==> config.mk <==
export PLATFORM = ihp-sg13g2
export DESIGN_NAME = oam_dma_controller
export DESIGN_NICKNAME = d
export VERILOG_FILES = /design/src/rtl/de10boy_pkg.sv /design/src/rtl/oam_dma_controller_hram.sv /design/src/rtl/oam_dma_controller.sv
export SDC_FILE = /design/constraint.sdc
export NUM_CORES = 1
export LEC_CHECK = 0
export BUFFER_PORTS_ARGS = -buffer_cell sg13g2_buf_2
export CAP_MARGIN = 40
export CORE_MARGIN = 24
export CORE_UTILIZATION = 55
export CTS_BUF_LIST = sg13g2_buf_8
export DETAILED_ROUTE_END_ITERATION = 10
export GPL_ROUTABILITY_DRIVEN = 0
export PLACE_DENSITY = 0.74
export SLEW_MARGIN = 20
export SYNTH_ARGS = -nofsm -noshare
export SYNTH_HDL_FRONTEND = slang
export SYNTH_SLANG_ARGS = --single-unit
==> constraint.sdc <==
create_clock -name clock -period 2.3 [get_ports clock]
set_input_delay 0.69 -clock clock [delete_from_list [all_inputs] [get_ports clock]]
set_output_delay 0.69 -clock clock [all_outputs]
set_load 0.1 [all_outputs]
==> src/rtl/de10boy_pkg.sv <==
// Shared constants and types for the CPU/OAM-DMA memory-map arbitration.
package de10boy_pkg;

  localparam logic [15:0] DMA_REG_ADDR = 16'hFF46;
  localparam logic [15:0] OAM_BASE     = 16'hFE00;
  localparam logic [15:0] HRAM_BASE    = 16'hFF80;
  localparam logic [15:0] HRAM_LAST    = 16'hFFFE;
  localparam int          DMA_LEN      = 160;
  localparam int          HRAM_DEPTH   = 127;
  localparam int          DATA_W       = 8;

  typedef enum logic [1:0] {IDLE, START, READ, WRITE} dma_state_t;
  typedef enum logic [1:0] {MEM, HRAM, DMAREG, BLOCKED} rd_sel_t;

  function automatic logic is_hram(input logic [15:0] addr);
    return (addr >= HRAM_BASE) && (addr <= HRAM_LAST);
  endfunction

endpackage

==> src/rtl/oam_dma_controller_hram.sv <==
// High RAM (FF80-FFFE): 127 bytes, synchronous write, registered read.
module hram
  import de10boy_pkg::*;
(
  input  logic              clock,
  input  logic              reset,
  input  logic [6:0]        addr,
  input  logic [DATA_W-1:0] wdata,
  input  logic              wren,
  output logic [DATA_W-1:0] rdata
);

  logic [DATA_W-1:0] mem [0:HRAM_DEPTH-1];

  always_ff @(posedge clock) begin
    if (wren) mem[addr] <= wdata;
  end

  // Index 127 (FFFF) is not backed; the read register simply holds.
  always_ff @(posedge clock or posedge reset) begin
    if (reset) begin
      rdata <= '0;
    end else if (addr < 7'(HRAM_DEPTH)) begin
      rdata <= mem[addr];
    end
  end

endmodule

==> src/rtl/oam_dma_controller.sv <==
// Arbitrates the memory-map port between the CPU and the OAM DMA engine.
module oam_dma_controller
  import de10boy_pkg::*;
(
  input  logic        clock,
  input  logic        reset,
  input  logic [15:0] cpu_addr,
  input  logic [7:0]  cpu_wdata,
  input  logic        cpu_wren,
  output logic [7:0]  cpu_rdata,
  output logic [15:0] mem_addr,
  output logic [7:0]  mem_wdata,
  output logic        mem_wren,
  input  logic [7:0]  mem_rdata,
  output logic        dma_active
);

  localparam logic [7:0] IDX_LAST = 8'(DMA_LEN - 1);

  dma_state_t state, state_next;
  rd_sel_t    rd_sel;
  logic [7:0] idx, idx_next;
  logic [7:0] dma_reg;
  logic [7:0] hram_rdata;
  logic       cpu_hram;
  logic       dma_start;

  assign cpu_hram   = is_hram(cpu_addr);
  assign dma_start  = cpu_wren && (cpu_addr == DMA_REG_ADDR);
  assign dma_active = (state != IDLE);

  hram u_hram (
    .clock (clock),
    .reset (reset),
    .addr  (cpu_addr[6:0]),
    .wdata (cpu_wdata),
    .wren  (cpu_wren && cpu_hram),
    .rdata (hram_rdata)
  );

  always_ff @(posedge clock or posedge reset) begin
    if (reset) begin
      state   <= IDLE;
      idx     <= '0;
      dma_reg <= '0;
    end else begin
      state <= state_next;
      idx   <= idx_next;
      if (dma_start) dma_reg <= cpu_wdata;
    end
  end

  always_comb begin
    state_next = state;
    idx_next   = idx;
    mem_addr   = cpu_addr;
    mem_wdata  = cpu_wdata;
    mem_wren   = 1'b0;
    unique case (state)
      IDLE: begin
        mem_wren = cpu_wren && !cpu_hram && (cpu_addr != DMA_REG_ADDR);
      end
      START: begin
        state_next = READ;
      end
      READ: begin
        mem_addr   = {dma_reg, idx};
        state_next = WRITE;
      end
      WRITE: begin
        // Memory returns the READ-cycle byte now, so it goes straight to OAM.
        mem_addr  = OAM_BASE + {8'h00, idx};
        mem_wdata = mem_rdata;
        mem_wren  = 1'b1;
        if (idx < IDX_LAST) begin
          idx_next   = idx + 8'd1;
          state_next = READ;
        end else begin
          state_next = IDLE;
        end
      end
      default: state_next = IDLE;
    endcase
    // A register write restarts the copy from any state.
    if (dma_start) begin
      state_next = START;
      idx_next   = '0;
    end
  end

  always_ff @(posedge clock or posedge reset) begin
    if (reset) begin
      rd_sel <= MEM;
    end else if (cpu_hram) begin
      rd_sel <= HRAM;
    end else if (cpu_addr == DMA_REG_ADDR) begin
      rd_sel <= DMAREG;
    end else if (dma_active) begin
      rd_sel <= BLOCKED;
    end else begin
      rd_sel <= MEM;
    end
  end

  always_comb begin
    cpu_rdata = mem_rdata;
    unique case (rd_sel)
      HRAM:    cpu_rdata = hram_rdata;
      DMAREG:  cpu_rdata = dma_reg;
      BLOCKED: cpu_rdata = 8'hFF;
      default: cpu_rdata = mem_rdata;
    endcase
  end

endmodule

==> results of run 1 <==
-- synth_stat cells, types with 8 or more instances --
cell type	count
mux4_1	47
nand3_1	36
a21o_1	12
a221oi_1	94
buf_2	73
or2_1	8
buf_4	122
nand2_2	19
buf_16	11
mux2_1	1209
a21oi_1	86
nand2_1	103
buf_8	140
nor2_2	66
nor4_1	14
nand4_1	24
and2_1	25
nand2b_1	43
buf_1	136
o21ai_1	171
dfrbpq_1	1044
mux2_2	8
a22oi_1	223
inv_1	45
nor2b_1	22
nor3_1	9
nor2_1	112
-- worst paths after layout --
path	start	endpoint	depth (start not counted)
worst max-delay path	cpu_addr[3]	mem_wren	9
worst min-delay path	u_hram.mem[85][0]	u_hram.mem[85][0]	1
worst max register to register	u_hram.mem[79][7]	u_hram.rdata[7]	7
worst min register to register	u_hram.mem[85][0]	u_hram.mem[85][0]	1
max in group asynchronous	reset	idx[1]	4
min in group asynchronous	reset	dma_reg[0]	2
-- per-layer routing --
metal   wire, µm  vias up  share of wire [%]
Metal4     11900       81                5.3
Metal5      1480        -               0.67
Metal1         -    17400                  -
Metal2    103000    17100                 46
Metal3    106000     1290                 48
-- logic make-up (layout without fill, tap and decap cells) --
family,Yosys count,after routing
simple gates,510,510
xor+xnor,7,7
buf+inv,533,1188
other cells,1,1016
compound gates,586,586
mux,1264,1264
flops,1044,1044
-- critical path, cell delays in order --
cell	delay, ns
buf_8	0.06
buf_2	0.07
and4_1	0.17
nand3_1	0.13
buf_8	0.11
nand3_1	0.06
nand3_1	0.11
nand2_2	0.08
buf_16	0.10
-- power by group through the flow --
stage | combinational, W | clock, W | sequential, W
after global placement | 0.00331 | 0 | 0.0248
after global routing | 0.00362 | 0.0112 | 0.0246
after CTS | 0.00335 | 0.0105 | 0.0246
final | 0.00345 | 0.0106 | 0.0246
after floorplan | 0.00210 | 0 | 0.0248
after detailed placement | 0.00332 | 0 | 0.0248
-- area by class of cell --
class                   count  area, µm²
inverters                  46        301
clock buffers             183       4320
multi-input cells        2367      34900
repair buffers            957      12600
clock inverters             2       14.5
tie cells                1016       7370
fillers                  7500      57700
flip-flops and latches   1044      51100
-- metrics by stage --
stage | utilization, % | power, W | hold WS, ns
6_report | 65.7 | 0.0387 | 0.315
5_1_grt | 65.7 | 0.0394 | 0.324
4_1_cts | 65.7 | 0.0385 | 0.315
3_5_place_dp | 63.0 | 0.0282 | 0.305
3_3_place_gp | 63.0 | 0.0282 | 0.302
2_1_floorplan | - | 0.0269 | 0.278
-- cells in the final DEF, fill, tap and decap left out, types with 47 or more instances in the layout --
cell type and count:
mux2_1 1209, dfrbpq_1 1044, tiehi 1016, buf_8 397
buf_1 390, buf_2 224, a22oi_1 223, o21ai_1 171
nor2_1 110, nand2_1 102, buf_4 102, a221oi_1 94
a21oi_1 86, nor2_2 68, mux4_1 47
-- what timing repair did --
action,CTS,global route
pin swaps,6,6
gates resized for setup,18,15
setup buffers,5,2
endpoints found under the setup margin,5,25
==> impl_metrics.ini, run 1 <==
[pwr]
peakVddDrop_v = 0.0180
powerDensity_nw_per_um2 = 349
power.leakage_nw = 4420
clockPowerShare_pct = 27.5
p_sw_share_pct = 18.2
combPwrFrac_pct = 8.9
seqPwrFrac_pct = 63.6
p_int_w = 0.0316
p_switching_w = 0.00702

[timing]
rsz0062_at_grt = yes
slew_violations = 0
clock_skew_ns = 0.0180
period_needed_ns = 2.28
min_period_over_period_pct = 99.0
fanout_violations = 1
setup_viol = 0
setup_tns_ns = 0
slew_headroom_pct = 81.3
fmax_ghz = 0.439
setup_slack_ns = 0.0230
tightestPinTransition_ns = 0.468
hold_viol = 0

[floorplan]
taps = 0
rows = 108
die_w_um = 460
fp.dieH_um = 460
top_level_ports = 69
start_util_pct = 55.6
die-area_um2 = 212000
core-area_um2 = 168000

[yosys]
synth-simple-area-share_pct = 4.91
synth_comb_area_leader = multiplexers
synth.area.top_cells = dfrbpq_1, mux2_1, buf_8
synth_area_um2 = 93600
yosysUniqueCellTypes = 40
synth_xor_area_share_pct = 0.109
ys.flop_type = dfrbpq_1
syn_avg_cell_area_um2 = 23.7
synth_top_area_cell = dfrbpq_1
synth_cells = 3945
synth_warnings = 1
synthMuxAreaShare_pct = 25.5
synth-compound-area-share_pct = 6.70
ys_ff_latch = 1044
yosysSeqAreaShare_pct = 54.7
synthDominantCellAreaShare_pct = 54.7

[min_path]
hold_path_class = reg -> reg

[place]
placed_cell_area_um2 = 106000
place_ws_ns = -0.724
dp_hpwl_um = 170000
io_buffers = 68
placed_cells = 5423

[setup_path]
r2r_setup_slack_ns = 0.59
startpoint_type = primary input
cp_data_required_time_ns = 1.61
worst_setup_path_end_kind = output port
crit_fanout = 4
worst_ep_arrival_time_ns = 1.59
path_class = in -> out

[grt]
grt_max_degree = 17
globalRouteOverflowTotal = 0
grt_pass1_vias = 37200
grt_usage_pct = 13.3
grt_use_metal2_pct = 29.3
metal4_usage_pct = 0.903
grt-busiest-layer = Metal2
antenna_found_initial = 0
metal3_usage_pct = 23.3
grt_pass1_wl_um = 313000

[layout]
largest_reg_flops = 1016
fin_area_um2 = 111000
nets = 5647
largest-register = u_hram.mem
stdcell_count = 5615
area_delta_synth_final_pct = 18.3
antenna_cells = 0
drive_above_1_share_pct = 15.3

[clocking]
htree_levels = 5
clock_tree.root_cell = buf_8
numClockSinks = 1044
insertion_delay_ns = 0.47
clk_pin_slew_ns = 0.03
cts-hold-fix-buffers = 0
cts_buffer_depth = 4
cts_tree = built
numCtsBuffers = 180

[routing]
drc = 0
first_pass_iters = 5
initialDrtViolationCount = 2677
via_per_inst = 6.39
wl_um = 222000
post_drt_wl_per_cell_um = 39.6
via_count = 35900
ant_nets = 0

[run_status]
outcome = complete, but fails checks
violations = max-fanout violations

[job]
max_cap_violations = 0
Power figures use the tool's default switching activity.
==> run 2, diff against run 1 <==
Settings changed: SETUP_SLACK_MARGIN set to 0.2.
==> run 2 against run 1 <==
The run ends with max-fanout violations, negative setup slack unresolved. Flip-flop and latch count did not move. Sequential power hardly changed. Critical path type unchanged. Combinational power grew 3%. Final area rose by 0.55%. Setup slack lost 0.036 ns. Final cell count is essentially flat. Global-route usage rose by 0.088 points. Largest power group unchanged.
==> impl_metrics.ini, run 2 (synthesized netlist as in run 1, its figures left out) <==
[setup_path]
crit_fanout = 3
slowest_stage = nor4_2
path_class = in -> out
cp_data_required_time_ns = 1.61
worst_setup_path_end_kind = output port
critPathTopFamily = simple AND/OR/NAND/NOR gates
crit_buf_inv = 2
cpPeakStageDelay_ns = 0.20
worst_ep_arrival_time_ns = 1.62
crit_path_cell_trace = buf_16 -> nor2b_2 -> nand2_2 -> nor4_2 -> and2_2 -> nor2_2 -> nand3_1 -> nand2_2 -> buf_16
startpoint_type = primary input

[timing]
setup_slack_ns = -0.0126
fmax_ghz = 0.432
rsz0062_at_grt = yes
period_needed_ns = 2.31
hold_viol = 0
clock_skew_ns = 0.0149
setup_tns_ns = -0.0126
fanout_violations = 1
slew_violations = 0
min_period_over_period_pct = 101
slew_headroom_pct = 83.6
setup_viol = 1
tightestPinTransition_ns = 0.411

[routing]
drc = 0
via_count = 36100
initialDrtViolationCount = 2648
post_drt_wl_per_cell_um = 39.9
via_per_inst = 6.43
wl_um = 224000
ant_nets = 0
first_pass_iters = 5

[floorplan]
die-area_um2 = 212000
start_util_pct = 55.6
die_w_um = 460
taps = 0
top_level_ports = 69
rows = 108
fp.dieH_um = 460
core-area_um2 = 168000

[layout]
largest_reg_flops = 1016
stdcell_count = 5612
largest-register = u_hram.mem
fin_util_pct = 66.1
final_common_cell = mux2_1
area_delta_synth_final_pct = 18.9
mostFrequentLayoutCells = mux2_1, dfrbpq_1, tiehi, buf_8, buf_1
drive_above_1_share_pct = 15.5
nets = 5643
fin_area_um2 = 111000
antenna_cells = 0

[grt]
metal4_usage_pct = 0.722
globalRouteOverflowTotal = 0
antenna_found_initial = 1
grt_max_degree = 17
grt_pass1_vias = 36900
grt_use_metal2_pct = 30.5
grt_usage_pct = 13.4
metal3_usage_pct = 22.7
grt_pass1_wl_um = 316000
grt-busiest-layer = Metal2

[clocking]
cts_buffer_depth = 4
numCtsBuffers = 180
htree_levels = 5
clock_tree.root_cell = buf_8
insertion_delay_ns = 0.46
cts_tree = built
numClockSinks = 1044
clk_pin_slew_ns = 0.03

[place]
io_buffers = 68
place_ws_ns = -0.335
placed_cells = 5408
dp_hpwl_um = 172000
placed_cell_area_um2 = 106000

[min_path]
hold_path_class = reg -> reg

[run_status]
violations = max-fanout violations, negative setup slack
outcome = complete, but fails checks

[pwr]
peakVddDrop_v = 0.00687
power.leakage_nw = 4400
powerDensity_nw_per_um2 = 349

[job]
max_cap_violations = 0
[run 2: repair_timing]
| action | 4_1_cts | 5_1_grt |
|---|---|---|
| hold buffers | 0 | 0 |
| pin swaps | 13 | 9 |
| setup endpoints to repair | 29 | 34 |
| gates cloned | 0 | 0 |
| setup buffers | 12 | 6 |
| gates resized for setup | 64 | 19 |
[run 2: final timing paths]
kind / endpoint / slack, ns / startpoint / cells after the start
setup / recovery: mem_wren / -0.01 / cpu_addr[6] / 9
hold / removal: u_hram.mem[117][2] / 0.31 / u_hram.mem[117][2] / 1
setup reg to reg: u_hram.rdata[7] / 0.75 / u_hram.mem[109][7] / 8
hold reg to reg: u_hram.mem[117][2] / 0.31 / u_hram.mem[117][2] / 1
max in group asynchronous: idx[4] / 1.18 / reset / 4
min in group asynchronous: dma_reg[3] / 0.60 / reset / 2
[run 2: layer usage]
metal	vias up	routed length, µm
Metal5	-	2040
Metal4	104	12200
Metal3	1434	104000
Metal2	17100	105000
Metal1	17400	-
[run 2: report_power, final]
group          switching, W  internal, W
logic               0.00228      0.00128
clock network       0.00474      0.00588
registers         0.0000351       0.0246
total               0.00706       0.0317
[run 2: cell type report]
class / count / area, µm²
fillers: 7482 / 57100
flip-flops and latches: 1044 / 51100
tie cells: 1016 / 7370
multi-input cells: 2367 / 34900
inverters: 46 / 439
repair buffers: 953 / 13100
clock inverters: 3 / 18.1
clock buffers: 183 / 4320
[run 2: stage by stage]
| stage | hold WS [ns] | power [W] |
|---|---|---|
| after floorplan | 0.278 | 0.0269 |
| after global placement | 0.305 | 0.0281 |
| after detailed placement | 0.307 | 0.0281 |
| after CTS | 0.316 | 0.0386 |
| after global routing | 0.322 | 0.0396 |
| final | 0.314 | 0.0388 |
[run 2: worst register-to-register path: cells and delay by family (launching register included)]
kind            cells  stage delay (ns)
compound gates      1             0.11
flops               1             0.19
buf+inv             1             0.14
mux                 1             0.24
simple gates        5             0.74
==> run 3, diff against run 2 <==
Settings changed: CORE_ASPECT_RATIO set to 0.75.
==> run 3 against run 2 <==
Global-route usage down 0.056 points. The run still ends with max-fanout violations, negative setup slack unresolved. Sequential share of layout area shrank 0.27 points. Final cell count grew 1.5%. Final area increased by 0.59%. Die area up 0.19%. Register-to-register slack worse by 0.03 ns. Wire length about the same. Worst hold slack lost 0.011 ns. Setup slack worse by 0.039 ns. Clock power barely moved. Clock skew grew 0.0017 ns.
==> impl_metrics.ini, run 3 (synthesized netlist as in run 1, its figures left out) <==
[layout]
mostFrequentLayoutCells = mux2_1, dfrbpq_1, tiehi, buf_1, buf_8
nets = 5724
area_delta_synth_final_pct = 19.6
stdcell_count = 5694
drive_above_1_share_pct = 16.3
largest-register = u_hram.mem
final_common_cell = mux2_1
largest_reg_flops = 1016

[setup_path]
worst_ep_arrival_time_ns = 1.66
cp_data_required_time_ns = 1.61
worst_setup_path_end_kind = output port
crit_fanout = 3
slowest_stage = and4_1
crit_path_cell_trace = buf_16 -> buf_8 -> and4_1 -> nand3_1 -> buf_8 -> nand3_1 -> nand3_1 -> nand2_2 -> buf_16
crit_buf_inv = 4
startpoint_type = primary input
cpMostUsedCell = nand3_1
path_class = in -> out
critPathTopFamily = simple AND/OR/NAND/NOR gates
cpPeakStageDelay_ns = 0.18

[pwr]
peakVddDrop_v = 0.00801
power.leakage_nw = 4300
powerDensity_nw_per_um2 = 347

[timing]
fmax_ghz = 0.425
clock_skew_ns = 0.0166
min_period_over_period_pct = 102
rsz0062_at_grt = yes
holdWs_ns = 0.303
slew_violations = 0
period_needed_ns = 2.35
slew_headroom_pct = 79.8
tightestPinTransition_ns = 0.507
setup_viol = 1
setup_slack_ns = -0.0515
fanout_violations = 1
setup_tns_ns = -0.0515
hold_viol = 0

[min_path]
hold_path_class = reg -> reg

[floorplan]
die-area_um2 = 212000
start_util_pct = 55.9
rows = 93
fp.dieH_um = 405
die_w_um = 524
top_level_ports = 69
core-area_um2 = 167000
taps = 0

[run_status]
violations = max-fanout violations, negative setup slack
outcome = complete, but fails checks

[clocking]
numClockSinks = 1044
cts_tree = built
clock_tree.root_cell = buf_8
cts-hold-fix-buffers = 0
cts_buffer_depth = 4
htree_levels = 5
insertion_delay_ns = 0.47
clk_pin_slew_ns = 0.03
numCtsBuffers = 180

[routing]
ant_nets = 0
initialDrtViolationCount = 2396
via_count = 35900
drc = 0
via_per_inst = 6.30
post_drt_wl_per_cell_um = 39.3
first_pass_iters = 5
wl_um = 224000

[grt]
globalRouteOverflowTotal = 0
antenna_found_initial = 0
grt_max_degree = 17
grt_pass1_wl_um = 318000
grt_usage_pct = 13.3
grt_pass1_vias = 37700

[place]
dp_hpwl_um = 171000
io_buffers = 68
placed_cells = 5486

[job]
max_cap_violations = 0
[run 3: changes by cell type in the layout (fill, tap and decap cells not counted), moves of 2 or more]
cell / before / now
antennanp: 0 / 2
a21oi_2: 0 / 2
mux2_2: 13 / 16
inv_1: 37 / 35
mux2_1: 1204 / 1201
buf_4: 93 / 135
buf_8: 411 / 393
nor4_2: 2 / 4
a21oi_1: 86 / 84
buf_1: 394 / 431
buf_2: 202 / 223
nor4_1: 13 / 11
[run 3: routing by layer]
layer | vias up | routed length (µm) | part of all wire, % | global-route usage (%)
Metal5 | - | 1820 | 0.81 | 0.227
Metal4 | 86 | 9320 | 4.2 | 0.473
Metal3 | 1152 | 113000 | 51 | 24.9
Metal2 | 17100 | 99200 | 44 | 27.8
Metal1 | 17600 | - | - | -
[run 3: final cells by class]
cell class	instances	area (µm²)
antenna	2	10.9
clock buffer	183	4320
clock inverter	2	14.5
fill	7373	55500
inverter	46	439
multi-input combinational	2367	35000
sequential	1044	51100
tie	1016	7370
timing repair buffer	1034	13700
[run 3: path summary, 6_finish.rpt]
path,endpoint,slack [ns],from,depth (start not counted)
worst min-delay path,state[0],0.30,state[0],1
min in group asynchronous,dma_reg[5],0.64,reset,2
worst max-delay path,mem_wren,-0.05,cpu_addr[6],9
worst min register to register,state[0],0.30,state[0],1
worst max register to register,u_hram.rdata[5],0.72,u_hram.mem[88][5],8
max in group asynchronous,dma_reg[1],1.26,reset,4
[run 3: metrics by stage]
step	power, W	cell area (µm²)	util (%)	setup slack, ns
after floorplan	0.0269	101000	-	-0.190
after global placement	0.0281	106000	63.6	-0.507
after detailed placement	0.0281	106000	63.6	-0.514
after CTS	0.0386	112000	66.7	-0.0277
after global routing	0.0395	112000	66.9	-0.0909
final	0.0388	112000	66.9	-0.0515
[run 3: power by group]
part | total, W | switching [W] | internal, W
registers | 0.0246 | 0.0000317 | 0.0246
logic | 0.00354 | 0.00230 | 0.00125
clock network | 0.0107 | 0.00479 | 0.00588
total | 0.0388 | 0.00711 | 0.0317
[run 3: what timing repair did]
action / in CTS / in global routing
setup endpoints to repair: 23 / 64
setup buffers: 19 / 2
gates resized for setup: 70 / 43
hold endpoints to repair: 0 / 0
gates cloned: 0 / 0
pin swaps: 12 / 28
